<file path="src/rtl/mem_arbiter.sv">
`default_nettype none
// ============================================================================
// Module   : mem_arbiter
// Brief    : Two-port (instruction/data) arbiter onto a single fixed-latency
//            memory; round-robin on ties, or fixed data priority when
//            MEM_ARB_DPRIO_EN is defined.
// Revision : 1.0 - initial release
// ============================================================================
module mem_arbiter #(
  parameter int LATENCY = 4
) (
  input  logic        clk,
  input  logic        rst,
  input  logic        i_req,
  input  logic [15:0] i_addr,
  output logic        i_grant,
  output logic        i_valid,
  output logic [15:0] i_data,
  input  logic        d_req,
  input  logic        d_wr,
  input  logic [15:0] d_addr,
  input  logic [15:0] d_wdata,
  output logic        d_grant,
  output logic        d_valid,
  output logic [15:0] d_rdata,
  output logic        mem_en,
  output logic        mem_wr,
  output logic [15:0] mem_addr,
  output logic [15:0] mem_wdata,
  input  logic [15:0] mem_rdata,
  output logic        busy
);

  typedef enum logic [1:0] {
    S_IDLE = 2'd0,
    S_BUSY = 2'd1,
    S_DONE = 2'd2
  } state_t;

  localparam logic [3:0] c_last_cnt = 4'(LATENCY - 1);

  state_t      r_state, w_state_nxt;
  logic [3:0]  r_cnt, w_cnt_nxt;
  logic        r_owner_d, w_owner_d_nxt;
  logic        r_wr, w_wr_nxt;
  logic [15:0] w_addr_nxt, w_wdata_nxt;
  logic [15:0] w_i_data_nxt, w_d_rdata_nxt;
  logic        w_pick_d;

`ifdef MEM_ARB_DPRIO_EN
  // Data side wins whenever it asks; no history needed.
  assign w_pick_d = d_req;
`else
  logic r_last_d;
  // On a tie, serve whichever side was not served last.
  assign w_pick_d = d_req && (!i_req || !r_last_d);
`endif

  always_comb begin
    w_state_nxt   = r_state;
    w_cnt_nxt     = r_cnt;
    w_owner_d_nxt = r_owner_d;
    w_wr_nxt      = r_wr;
    w_addr_nxt    = mem_addr;
    w_wdata_nxt   = mem_wdata;
    w_i_data_nxt  = i_data;
    w_d_rdata_nxt = d_rdata;
    case (r_state)
      S_IDLE: begin
        if (i_req || d_req) begin
          w_state_nxt   = S_BUSY;
          w_cnt_nxt     = '0;
          w_owner_d_nxt = w_pick_d;
          w_wr_nxt      = w_pick_d ? d_wr : 1'b0;
          w_addr_nxt    = w_pick_d ? d_addr : i_addr;
          w_wdata_nxt   = w_pick_d ? d_wdata : 16'h0000;
        end
      end
      S_BUSY: begin
        w_cnt_nxt = r_cnt + 4'd1;
        if (r_cnt == c_last_cnt) begin
          w_state_nxt = S_DONE;
          if (!r_owner_d)
            w_i_data_nxt = mem_rdata;
          else if (!r_wr)
            w_d_rdata_nxt = mem_rdata;
        end
      end
      S_DONE: begin
        w_state_nxt = S_IDLE;
      end
      default: begin
        w_state_nxt = S_IDLE;
      end
    endcase
  end

  // Every output is registered from the next-state view so it lines up with the state.
  always_ff @(posedge clk or posedge rst) begin
    if (rst) begin
      r_state   <= S_IDLE;
      r_cnt     <= '0;
      r_owner_d <= 1'b0;
      r_wr      <= 1'b0;
      i_grant   <= 1'b0;
      i_valid   <= 1'b0;
      i_data    <= '0;
      d_grant   <= 1'b0;
      d_valid   <= 1'b0;
      d_rdata   <= '0;
      mem_en    <= 1'b0;
      mem_wr    <= 1'b0;
      mem_addr  <= '0;
      mem_wdata <= '0;
      busy      <= 1'b0;
    end else begin
      r_state   <= w_state_nxt;
      r_cnt     <= w_cnt_nxt;
      r_owner_d <= w_owner_d_nxt;
      r_wr      <= w_wr_nxt;
      i_grant   <= (w_state_nxt != S_IDLE) && !w_owner_d_nxt;
      d_grant   <= (w_state_nxt != S_IDLE) && w_owner_d_nxt;
      i_valid   <= (w_state_nxt == S_DONE) && !w_owner_d_nxt;
      d_valid   <= (w_state_nxt == S_DONE) && w_owner_d_nxt;
      i_data    <= w_i_data_nxt;
      d_rdata   <= w_d_rdata_nxt;
      mem_en    <= (w_state_nxt == S_BUSY);
      mem_wr    <= (w_state_nxt == S_BUSY) && w_wr_nxt;
      mem_addr  <= w_addr_nxt;
      mem_wdata <= w_wdata_nxt;
      busy      <= (w_state_nxt != S_IDLE);
    end
  end

`ifndef MEM_ARB_DPRIO_EN
  always_ff @(posedge clk or posedge rst) begin
    if (rst)
      r_last_d <= 1'b0;
    else if (r_state == S_IDLE && (i_req || d_req))
      r_last_d <= w_pick_d;
  end
`endif

endmodule
`default_nettype wire

</file>
<file path="config.mk">
export PLATFORM = ihp-sg13g2
export DESIGN_NAME = mem_arbiter
export DESIGN_NICKNAME = d
export VERILOG_FILES = /design/src/rtl/mem_arbiter.sv
export SDC_FILE = /design/constraint.sdc
export NUM_CORES = 1
export LEC_CHECK = 0
export BUFFER_PORTS_ARGS = -buffer_cell sg13g2_buf_2
export CAP_MARGIN = 5
export CORE_UTILIZATION = 40
export DETAILED_ROUTE_END_ITERATION = 10
export PLACE_DENSITY = 0.68
export SLEW_MARGIN = 20
export SYNTH_ARGS = -nofsm -noshare
export SYNTH_HDL_FRONTEND = slang
export SYNTH_SLANG_ARGS = --single-unit
</file>
<file path="constraint.sdc">
create_clock -name clk -period 4.6 [get_ports clk]
set_input_delay 0.69 -clock clk [delete_from_list [all_inputs] [get_ports clk]]
set_output_delay 0.69 -clock clk [all_outputs]
set_load 0.01 [all_outputs]
</file>
Yosys cells after proc, flatten, opt, wreduce, memory -nomap -nowiden
Index checks and enable logic that the tools add are counted.
- memory bits (writable): 0
- logic and storage cells: 55
- memory bits (read-only): 0
- latch bits: 0
- memories kept: 0
- output and inout port bits: 71
- input bits: 69
- register bits: 80
- bitwise logic cells: 2
- div/mod/pow operators: 0
- muxes and demuxes: 12
- shift operators: 0
- multiply operators: 0
- add/subtract/negate cells: 1
- magnitude comparators: 0
- reduce and logical (&&, ||, !) cells: 19
- eq/ne operators: 5
- operators by type and width (cell ; count):
    2-to-1 mux 16 bit ; 2
    one-hot mux 4 bit (2 select lines) ; 1
    logical AND 1 bit ; 7
    2-to-1 mux 1 bit ; 5
    adder 4 x 1 -> 4 bit, second input constant ; 1
    equality test 2 x 1 -> 1 bit, second input constant ; 2
    equality test 4 x 2 -> 1 bit, second input constant ; 1
    2-to-1 mux 2 bit ; 2
    2-to-1 mux 4 bit ; 1
    one-hot mux 2 bit (2 select lines) ; 1
    AND reduction 2 bit ; 2
    AND reduction 4 bit ; 1
    nonzero test 2 bit ; 2
    logical NOT 1 bit ; 3
    AND reduction 3 bit ; 1
    equality test 2 bit, second input constant ; 1
    logical NOT 2 bit ; 1
    logical OR 1 bit ; 2
    != test 2 x 1 -> 1 bit, second input constant ; 1
    NOT 1 bit ; 2

Depth between registers and ports, before layout
Gate-level depths: netlist of the first run.
- depth after elaboration: 7
- gate-level depth with buffers: 7
- gate-level depth less buffers: 4

Least setup slack after synthesis of the first run
Ideal clock, no wire load.
- path type: input to register
- start point: input d_req
- end point: register r_cnt[0]
- buffers on the path: 2
- setup slack: 3.192 ns
- library setup time: 0.127 ns
- required time: 4.473 ns
- cell stages on the path: 5
- data arrival time: 1.281 ns
- cells stage by stage: o21ai_1 buf_1 buf_1 nand3_1 o21ai_1
- cells in the longest elaborated chain, start to end: 3
- ends and longest elaborated chain (element ; line ; source):
    start: declaration ; 19 ; input logic d_req,
    logical OR 1 bit ; 70 ; if (i_req || d_req) begin
    != test 2 x 1 -> 1 bit (no line) ; - ;
    AND reduction 2 bit (no line) ; - ;
    end signal: assignment ; 118 ; r_cnt <= w_cnt_nxt;
    end: declaration ; 43 ; logic [3:0] r_cnt, w_cnt_nxt;
No other way between the ends.
A chain may end at the register's enable or synchronous reset.

==> results.txt, run 1 <==
The number of standard cells after synthesis was 266; the total congestion overflow was 0. After synthesis, the netlist uses 28 different library cells. By startpoint and endpoint, the worst setup path is classified as input pin to async pin. Die area: 24,760 um^2. The count of buffers added on input and output ports is 139.

The most numerous cell type found on the critical path is buf_1. Data on the critical path arrives at its endpoint at 1.71 ns. Dividing total power by cell area gives a power density of 338.6 nW/um^2.

The final worst-path cycle share came out at 33.71%. The worst pin sits at a relative slew slack of 88.35%. The run gives 1 as the number of warnings printed during yosys synthesis.

Final number of hold-violating endpoints: 0. The run finished, with violations left. The fraction of final layout cells sized beyond drive strength 1 works out to 37.05%. The longest clock path from root to sink contains 2 buffers.

The initial utilization of the core area, before any placement, comes to 41.91%. The routed layout has 2,430 vias. The measured slew at the worst slew-check pin was 0.2920 ns; the final core utilization was 53.68%. Setup violations remaining at the end of the flow were counted as 0. After synthesis, the mean cell area works out to 22.51 um^2. The clock arrives with 0.002942 ns of skew. For the finished layout, the period the worst path requires is 1.551 ns. The synthesized netlist devotes 10.63% of its cell area to compound gates. Detailed placement finished with a half-perimeter wire length of 10,140 um. Clock tree synthesis found a total of 79 sinks. The area overhead of the layout relative to synthesis is 28.09%, and the number of cell instances on the worst register-to-register path is 6.

Setup repair after global routing left no endpoint under its margin. The standby leakage power was 465.5 nW; the final total power was 2.597 mW. The detail route stage leaves a number of antenna-violating nets equal to 0. The tools report the number of global-route vias before repair as 2,766.

TritonCTS built the clock tree. The CTS buffer count was 17; the initial antenna violation count was 0. The run gives 31 as the number of rows created at floorplan.

Sorting the synthesized cells by area gives the leading types as dfrbpq_1 65%, mux2_1 10%, a21o_1 4.2%, a22oi_1 2.9%, and2_1 2.9%. The final reports fail on max-fanout violations. STA classifies the critical path startpoint as an input pin. For the required time reported for the critical path endpoint, the log shows 4.76 ns. For this block, the initial DRC count from the detailed router was 85. The share of synthesized area in the top cell type comes to 64.64%. The tools report the reg-to-reg startpoint as r_state[0]. At the end of the flow, the number of nets in the layout was 510.

The hold path endpoint is mem_addr[15]. Global routing used 6.795% of the available tracks across all layers. Endpoint of the worst register-to-register path: d_rdata[1]. The number of max-fanout violations in the final report is 1, and the worst slack on hold paths is 0.2948 ns.

In the layout the commonest cells are 139 x buf_2, 79 x dfrbpq_1, 34 x mux2_1. The signal on the critical path passes through buf_2 -> inv_1 -> buf_1 -> buf_1 -> buf_1 -> buf_1. Summed over all layers, the routed wires come to 12,390 um. Clock tree synthesis selected as its root buffer the cell buf_4. Tap insertion was completed with 0 tapcells. STA classifies the critical path endpoint as an async pin. The first TritonRoute pass finished after 4 iterations. Horizontal die dimension: 157.3 um. The clock tree synthesis step divided the H-tree into 4 levels.

The stage delay of the slowest cell on the critical path came out at 0.24 ns. The latest clock arrival within the worst-skew pair is 0.33 ns. The most common cell after layout, fill and taps aside is buf_2. The number of gates resized after CTS was 0. After detailed routing, the number of vias per cell comes to 5.523. Of all nets on the critical path, the largest fanout is 8. The largest total area in the synthesized netlist belongs to dfrbpq_1. The maximum frequency from static timing analysis came out at 644.8 MHz. The floorplan die height is 157.3 um.

The simple-gate area share of the yosys netlist was 8.971%; the number of slew-limit violations in the final report was 0. The classification of the worst-slack hold path was flop to flop. 140 I/O pins were placed.

The post-synthesis mux area share is 10.30%. The dominant combinational cell family by area after synthesis was compound AO/OA/AOI/OAI gates. The tools report the antenna diode count as 0.

Across all register-to-register paths, the minimum setup slack is 3.11 ns. The maximum VDD drop was 3.505 mV; the XOR/XNOR share of the synthesized area was 0.2424%. Entering global routing, the biggest net connects 17 pins.

After clock tree synthesis, the setup repair step added 0 buffers. The synthesized netlist net count was 335. The synthesized netlist occupies a cell area of 5988 um^2. The run gives 0 as the detailed-route DRC error count. The tools report the beginning of the worst hold path as mem_addr[15]. Buffers inserted to repair hold after CTS numbered 0.

For the sequential share of the synthesized area, the log shows 64.64%. The clock-pin slew on the worst setup and hold paths was 0.03 ns. Counting instances, the worst hold path has a depth of 2.

The tool flagged a number of max-cap violations equal to 0. After synthesis the netlist holds a flip-flop and latch count of 79. The core region is 14,290 um^2.

The tools report the placer congestion estimate as 0.5633. The slowest cell on the critical path is buf_1. The first global-routing pass estimated 18,630 um of wire. Summed over all failing endpoints, the final setup total negative slack is 0 ns.

The routed length per placed instance came out at 28.15 um.
==> cell families (layout without fill, tap and decap cells) <==
family,after synthesis,after routing
simple gates,59,59
flops,79,79
mux,34,34
buf+inv,34,208
compound gates,59,59
xor+xnor,1,1
==> worst max path at each step <==
stage,endpoint,cells after the start,from,slack [ns]
2_1_floorplan,busy,1,rst,2.33
3_3_place_gp,busy,6,rst,2.79
3_5_place_dp,busy,6,rst,2.74
4_1_cts,r_cnt[1],6,rst,3.05
5_1_grt,busy,6,rst,2.96
6_report,r_cnt[1],6,rst,3.05
==> layout make-up <==
cell class	count	area (um^2)
multi-input cells	153	1805
clock inverters	1	5.443
repair buffers	171	1493
fillers	787	6617
clock buffers	17	391.9
inverters	19	103.4
flip-flops and latches	79	3870
==> report_power, final <==
part           internal, mW  total [mW]  switching, mW
Clock                 0.262       0.430          0.167
Sequential             1.37        1.48          0.111
Combinational         0.363       0.683          0.320
==> cells in the mapped netlist, drive strengths merged <==
| master | number |
|---|---|
| a21o | 20 |
| a21oi | 18 |
| a22oi | 16 |
| and2 | 19 |
| and4 | 1 |
| buf | 15 |
| dfrbpq | 79 |
| inv | 19 |
| mux2 | 34 |
| nand2 | 22 |
| nand2b | 3 |
| nand3 | 3 |
| nand3b | 1 |
| nor2 | 4 |
| nor2b | 1 |
| nor3 | 2 |
| nor4 | 1 |
| o21ai | 5 |
| or2 | 2 |
| xor2 | 1 |
==> metal layers <==
layer | up-vias | routed length, um | GRT usage (%)
Metal1 | 1318 | - | -
Metal2 | 1104 | 6306 | 15.43
Metal3 | 8 | 6061 | 12.07
Metal4 | 0 | 20 | 0
Metal5 | - | 0 | 0
==> stage by stage <==
stage / cells / area, um^2 / worst slack (ns)
2_1_floorplan: 266 / 5988 / 2.331
3_3_place_gp: 422 / 7272 / 2.794
3_5_place_dp: 422 / 7272 / 2.737
4_1_cts: 440 / 7669 / 3.046
5_1_grt: 440 / 7669 / 2.963
6_report: 440 / 7669 / 3.049
==> worst max-delay path, delay by kind of cell <==
family	cells	cell delay, ns
buf+inv	6	1.03
==> flip-flops by register name (all words and copies together), names as in the netlist <==
| register | count |
|---|---|
| busy | 1 |
| d_valid | 1 |
| r_state | 2 |
| r_last_d | 1 |
| d_grant | 1 |
| mem_addr | 16 |
| r_cnt | 4 |
| r_owner_d | 1 |
| i_valid | 1 |
| i_grant | 1 |
| r_wr | 1 |
| mem_wdata | 16 |
| mem_wr | 1 |
| d_rdata | 16 |
| i_data | 16 |
Power figures use the tool's default switching activity.
==> inputs of run 2 (changes only) <==
--- a/config.mk
+++ b/config.mk
@@ -9,7 +9,7 @@
 export CAP_MARGIN = 5
 export CORE_UTILIZATION = 40
 export DETAILED_ROUTE_END_ITERATION = 10
-export PLACE_DENSITY = 0.68
+export PLACE_DENSITY = 0.71
 export SLEW_MARGIN = 20
 export SYNTH_ARGS = -nofsm -noshare
 export SYNTH_HDL_FRONTEND = slang
==> constraint.sdc (replaced) <==
create_clock -name clk -period 1.3 [get_ports clk]
set_input_delay 0.195 -clock clk [delete_from_list [all_inputs] [get_ports clk]]
set_output_delay 0.195 -clock clk [all_outputs]
set_load 0.01 [all_outputs]
==> run 2 against run 1 <==
The run still ends with max-fanout violations unresolved. Worst hold slack got worse by 0.26 ns. Clock skew increased by 0.0023 ns. Register-to-register slack worse by 3.0 ns. Clock-buffer cell count did not move. Via count increased by 1.5%. Sequential share of layout area decreased by 0.90 points. Die area stayed put. Critical path type is now flop to flop. Critical path depth increased by 2. Critical endpoint is now mem_addr[1]. Clock power grew to 3.6 times the previous value. Sequential power grew to 3.5 times the previous value.
==> results.txt, run 2 (synthesis results as in run 1) <==
The tools report the worst slack on hold paths as 0.03446 ns (was 0.2948 ns). The horizontal die dimension works out to 157.3 um (unchanged). The fraction of final layout cells sized beyond drive strength 1 is 39.33% (was 37.05%). The tools report the vias after detailed routing as 2,466 (was 2,430). The die area was 24,760 um^2 (unchanged). The flow ran to the end, but the final reports show violations. The tools report the maximum frequency from static timing analysis as 865.1 MHz.

Most frequent cells in the layout: 147 x buf_2, 79 x dfrbpq_1, 34 x mux2_1 (was 139 x buf_2, 79 x dfrbpq_1, 34 x mux2_1). The stage delay of the slowest cell on the critical path was 0.18 ns (was 0.24 ns); the areal power density over the cells was 1188 nW/um^2 (was 338.6 nW/um^2). The floorplan die height is 157.3 um (unchanged). The run gives 520 (was 510) as the net count reported at finish. The routed length on Metal4 was 42 um (was 20 um). The sum of negative setup slack is 0 ns (unchanged), and the global routing usage summed across all routing layers is 7.029% (was 6.795%). For the required time reported for the critical path endpoint, the log shows 1.50 ns (was 4.76 ns). The maximum number of buffers from clock root to sink was 2 (unchanged). The total area of multi-input combinational cells is 1809 um^2 (was 1805 um^2). The CTS buffer count was 17 (unchanged). Quantity of I/O buffers inserted on ports: 139 (unchanged).

The footprint of the flip-flops and latches is 3870 um^2 (unchanged). The run gives 0.5630 (was 0.5633) as the placer congestion estimate. The Metal2 routed wirelength after detailed routing was 6545 um (was 6306 um). For the latest clock arrival within the worst-skew pair, the log shows 0.33 ns (about the same). The first element of the critical path was r_state[1] (was rst). The number of global-route vias before repair was 2,721 (was 2,766).

For the area of the core, the log shows 14,290 um^2 (unchanged). Measured slew at the worst slew-check pin: 0.1959 ns (was 0.2920 ns). Failing checks: max-fanout violations (unchanged). For the detailed-route DRC error count, the log shows 0 (unchanged).

The total congestion overflow is 0 (unchanged), and the number of slew-limit violations in the final report is 0 (unchanged). The number of max-cap violations is 0 (unchanged). The critical path buffer and inverter count was 4 (was 6); the number of standard cells in the layout, taps in and fillers out was 450 (was 440).

The setup slack of the worst register-to-register path came out at 0.14 ns (was 3.11 ns). TritonCTS built the clock tree. Initial antenna violation count: 0 (unchanged). The tools report the buffer cell driving the clock tree root as buf_4 (unchanged). The post-placement cell area came out at 7385 um^2 (was 7272 um^2). The run gives 0 (unchanged) as the tapcell count. The headroom to the max-slew limit was 92.19% (was 88.35%); the clock-pin slew on the worst setup and hold paths was 0.03 ns (about the same). The logs give 4 (unchanged) for the first-pass detailed-route iteration total and 140 (unchanged) for the number of primary I/O pins. The maximum fanout encountered on the critical timing path is 8 (unchanged).

For the final number of setup-violating endpoints, the log shows 0 (unchanged). The tools report the maximum VDD drop as 15.65 mV (was 3.505 mV). Setup repair after global routing left no endpoint under its margin. Routed length per placed instance: 28.06 um (was 28.15 um). Slowest cell on the critical path: dfrbpq_1 (was buf_1).

For the signal arrival time at the worst endpoint, the log shows 1.36 ns (was 1.71 ns). Classification of the worst-slack hold path: input pin to flop (was flop to flop). The logs give 1 (unchanged) for the number of max-fanout violations in the final report and 31 (unchanged) for the number of rows created at floorplan. For the final non-filler cell area, the log shows 7809 um^2 (was 7669 um^2).

The area overhead of the layout relative to synthesis is 30.42% (was 28.09%). The run gives 79 (unchanged) as the total clock sinks. The post-DP HPWL was 10,140 um (about the same). The first-pass GRT wire length was 19,140 um (was 18,630 um); the number of nets still failing antenna checks after routing was 0 (unchanged). Final worst-path cycle share: 88.92%. The pin count of the biggest net entering global routing was 17 (unchanged). Final number of hold-violating endpoints: 0 (unchanged). The logs give 80 (was 85) for the initial DRC count and 0 (unchanged) for the antenna diode count. The end of the critical path was mem_addr[1] (was r_cnt[1]).

The number of cell instances on the worst register-to-register path works out to 8 (was 6). The tools report the critical path launch point type as a flop (was an input pin). Critical path, cell by cell: buf_1 -> nor2_2 -> o21ai_1 -> buf_2 -> buf_2 -> buf_1 -> a21oi_1 -> a22oi_1 (was buf_2 -> inv_1 -> buf_1 -> buf_1 -> buf_1 -> buf_1). Family with the most delay on the worst path: buffers and inverters (unchanged). The run gives 0.005260 ns (was 0.002942 ns) as the post-route clock skew. The tools report the total Metal3 wirelength after detailed routing as 6039 um (was 6061 um). The tools report the standby leakage power as 460.3 nW (was 465.5 nW).

Kind of end point of the critical path: a flop (was an async pin). The initial standard-cell utilization of the core is 41.91% (unchanged), and the layout filler cell count is 775 (was 787). Critical path class: flop to flop (was input pin to async pin). The sum of routed wire length over all layers was 12,630 um (was 12,390 um). The reg-to-reg startpoint was r_state[1] (was r_state[0]). The most common cell after layout, fill and taps aside was buf_2 (unchanged). Critical path depth: 8 (was 6). For the cell total after placement, the log shows 430 (was 422). The run gives 54.66% (was 53.68%) as the final core utilization. The endpoint of the worst register-to-register path was mem_addr[1] (was d_rdata[1]).

The final period demand of the worst path was 1.156 ns; the total number of H-tree levels was 4 (unchanged). The mean number of vias per cell came out at 5.480 (was 5.523).
[run 2: per-layer routing]
layer | vias to the layer above | share of wire, % | GRT usage (%)
Metal1 | 1342 | - | -
Metal2 | 1116 | 52 | 16.68
Metal4 | 0 | 0.33 | 0
Metal3 | 8 | 48 | 11.93
Metal5 | - | 0 | 0
[run 2: worst min-delay path by stage]
stage                       from           end  slack, ns  cells past startpoint
CTS                    i_addr[5]   mem_addr[5]       0.02                      3
finish                 i_addr[5]   mem_addr[5]       0.03                      3
global placement    mem_addr[15]  mem_addr[15]       0.28                      2
detailed placement   mem_addr[3]   mem_addr[3]       0.29                      2
floorplan             r_state[1]       i_grant       0.25                      1
global route           i_addr[5]   mem_addr[5]      0.002                      3
[run 2: worst reg2reg max path: stages (launching register included)]
cell and delay [ns]:
dfrbpq_1 0.18, buf_1 0.09, nor2_2 0.09, o21ai_1 0.09
buf_2 0.14, buf_2 0.12, buf_1 0.14, a21oi_1 0.11
a22oi_1 0.07
[run 2: layout make-up]
type / instances / share of cell area [%]
Inverter: 19 / 1.348
Sequential cell: 79 / 49.56
Clock inverter: 1 / 0.06970
Timing Repair Buffer: 181 / 20.84
Multi-Input combinational cell: 153 / 23.16
Clock buffer: 17 / 5.019
[run 2: timing repair]
action,CTS,global route
resized for setup,0,1
hold endpoints to repair,0,1
setup endpoints to repair,0,5
hold buffers,0,1
setup buffers,0,1
[run 2: per-stage QoR]
step | power, mW | setup slack (ns)
6_report | 9.274 | 0.1441
5_1_grt | 9.792 | 0.01448
4_1_cts | 9.368 | 0.08996
3_5_place_dp | 7.797 | 0.09729
3_3_place_gp | 7.714 | 0.1497
2_1_floorplan | 6.577 | 0.2097
[run 2: power breakdown]
part           switching [mW]  internal (mW)
Clock                   0.613          0.928
Sequential              0.375           4.86
Combinational            1.17           1.32
Total                    2.16           7.11
==> inputs of run 3 (changes only) <==
--- a/config.mk
+++ b/config.mk
@@ -7,6 +7,7 @@
 export LEC_CHECK = 0
 export BUFFER_PORTS_ARGS = -buffer_cell sg13g2_buf_2
 export CAP_MARGIN = 5
+export CORE_MARGIN = 18
 export CORE_UTILIZATION = 40
 export DETAILED_ROUTE_END_ITERATION = 10
 export PLACE_DENSITY = 0.71
==> constraint.sdc (replaced) <==
create_clock -name clk -period 1.3 [get_ports clk]
set_input_delay 0.195 -clock clk [delete_from_list [all_inputs] [get_ports clk]]
set_output_delay 0.195 -clock clk [all_outputs]
set_load 0.1 [all_outputs]
==> run 3 against run 2 <==
The run still ends with max-fanout violations unresolved. Combinational power is 130% higher. Maximum frequency fell by 2.3%. Clock power up 10%. Via count increased by 1.3%. Critical endpoint is now d_rdata[0].
==> results.txt, run 3 (synthesis results as in run 1) <==
The maximum fanout encountered on the critical timing path is 8 (unchanged). The critical path class is flop to flop (unchanged). The horizontal die dimension was 158.3 um (was 157.3 um); the routed length per placed instance was 27.86 um (was 28.06 um). The run gives 0 (unchanged) as the antenna diode count. The final worst slack is 0.1166 ns (was 0.1441 ns).

For the first-pass detailed-route iteration total, the log shows 4 (unchanged). For the number of primary I/O pins, the log shows 140 (unchanged). The quantity of I/O buffers inserted on ports was 139 (unchanged). The tools report the post-placement cell area as 7292 um^2 (was 7385 um^2). The tools report the signal arrival time at the worst endpoint as 1.40 ns (was 1.36 ns).

The standby leakage power came out at 488.0 nW (was 460.3 nW). Most frequent cells in the layout: 144 x buf_2, 78 x dfrbpq_1, 43 x buf_1 (was 147 x buf_2, 79 x dfrbpq_1, 34 x mux2_1). The run gives 2 (unchanged) as the maximum number of buffers from clock root to sink. Number of standard cells in the layout, taps in and fillers out: 457 (was 450).

The post-place setup slack was 0.05270 ns (was 0.09729 ns). The final number of hold-violating endpoints is 0 (unchanged), and the total clock sinks is 79 (unchanged). Latest clock arrival within the worst-skew pair: 0.33 ns (about the same).

The tools report the buffer cell driving the clock tree root as buf_4 (unchanged). The headroom to the max-slew limit came out at 90.72% (was 92.19%). The vias after detailed routing was 2,498 (was 2,466); the total number of H-tree levels was 4 (unchanged).

The cell total after placement is 422 (was 430), and the final period demand of the worst path is 1.183 ns (was 1.156 ns). The CTS buffer count was 17 (unchanged). The initial DRC count was 123 (was 80); the routed length on Metal4 was 57 um (was 42 um). The tools report the critical path launch point type as a flop (unchanged). The run gives 12,730 um (was 12,630 um) as the sum of routed wire length over all layers. The global routing usage summed across all routing layers is 6.782% (was 7.029%).

The final worst-path cycle share was 91.03% (was 88.92%); the number of slew-limit violations in the final report was 0 (unchanged). The classification of the worst-slack hold path was input pin to flop (unchanged). Final core utilization: 52.99% (was 54.66%). Pin count of the biggest net entering global routing: 17 (unchanged). The tools report the net count reported at finish as 513 (was 520).

The final number of setup-violating endpoints was 0 (unchanged); the area overhead of the layout relative to synthesis was 30.52% (was 30.42%). The first-pass GRT wire length was 18,570 um (was 19,140 um). Areal power density over the cells: 1629 nW/um^2 (was 1188 nW/um^2). The final non-filler cell area was 7815 um^2 (was 7809 um^2); the die area was 25,070 um^2 (was 24,760 um^2). The run gives 0.4941 (was 0.5630) as the placer congestion estimate. The logs give 0 (unchanged) for the number of max-cap violations and 0 (unchanged) for the quantity of hold-fixing buffers added after cts. The tools report the post-route clock skew as 0.005837 ns (was 0.005260 ns).

Floorplan die height: 158.3 um (was 157.3 um). The detailed-route DRC error count came out at 0 (unchanged). The initial standard-cell utilization of the core was 40.60% (was 41.91%). The tapcell count is 0 (unchanged).

Setup repair after global routing left no endpoint under its margin. The run gives 14,750 um^2 (was 14,290 um^2) as the area of the core. The tools report the kind of end point of the critical path as a flop (unchanged). The post-DP HPWL is 10,100 um (was 10,140 um). Failing checks: max-fanout violations (unchanged). The tools report the total congestion overflow as 0 (unchanged).

Highest signal layer in the routed design: Metal5 (was Metal4). The run gives 5533 um (was 6039 um) as the total Metal3 wirelength after detailed routing. The fraction of final layout cells sized beyond drive strength 1 came out at 37.64% (was 39.33%). Clock-pin slew on the worst setup and hold paths: 0.03 ns (about the same).

The initial antenna violation count is 0 (unchanged), and the number of max-fanout violations in the final report is 1 (unchanged). The number of rows created at floorplan was 32 (was 31); the Metal2 routed wirelength after detailed routing was 7123 um (was 6545 um). The final total power is 12.73 mW (was 9.274 mW), and the number of nets still failing antenna checks after routing is 0 (unchanged). The mean number of vias per cell was 5.466 (was 5.480). The tools report the number of global-route vias before repair as 2,715 (was 2,721). TritonCTS built the clock tree.

The worst slack on hold paths came out at 0.03147 ns (was 0.03446 ns). The most common cell after layout, fill and taps aside was buf_2 (unchanged). The run gives 1.51 ns (was 1.50 ns) as the required time reported for the critical path endpoint.

The run finished, with violations left. The maximum frequency from static timing analysis was 845.0 MHz (was 865.1 MHz); the sum of negative setup slack was 0 ns (unchanged). Measured slew at the worst slew-check pin: 0.2328 ns (was 0.1959 ns). The maximum VDD drop was 33.68 mV (was 15.65 mV).
[run 3: area by class of cell]
type,instances,area [um^2]
Sequential cell,79,3872
Fill cell,802,6933
Clock buffer,31,493.5
Multi-Input combinational cell,153,1807
Inverter,19,105.2
Timing Repair Buffer,174,1531
Clock inverter,1,5.443
[run 3: what timing repair did]
item,4_1_cts,5_1_grt
endpoints found under the hold margin,0,0
endpoints found under the setup margin,0,13
setup buffers,0,3
resized for setup,0,1
[run 3: worst paths after layout]
| check | start | endpoint | slack [ns] | depth (start not counted) |
|---|---|---|---|---|
| max | r_cnt[0] | d_rdata[0] | 0.12 | 5 |
| min | i_addr[9] | mem_addr[9] | 0.03 | 3 |
| max reg2reg | r_cnt[0] | d_rdata[0] | 0.12 | 5 |
| min reg2reg | r_state[1] | i_grant | 0.28 | 1 |
| max in group asynchronous | rst | d_rdata[1] | 0.74 | 4 |
| min in group asynchronous | rst | i_data[6] | 0.26 | 3 |
[run 3: power by group]
| part | internal, mW | total, mW | switching [mW] |
|---|---|---|---|
| clock | 1.05 | 1.70 | 0.652 |
| combinational | 1.33 | 5.78 | 4.45 |
| sequential | 4.86 | 5.25 | 0.391 |
[run 3: metal layers]
| metal | global-route usage, % | vias to the layer above |
|---|---|---|
| Metal3 | 10.46 | 21 |
| Metal1 | - | 1337 |
| Metal4 | 0 | 2 |
| Metal5 | 0 | - |
| Metal2 | 17.44 | 1138 |
[run 3: critical path, cell delays in order (launching register included)]
cell	delay, ns
dfrbpq_1	0.23
nand2_2	0.12
nor4_2	0.17
nor2b_2	0.21
buf_4	0.17
mux2_1	0.17
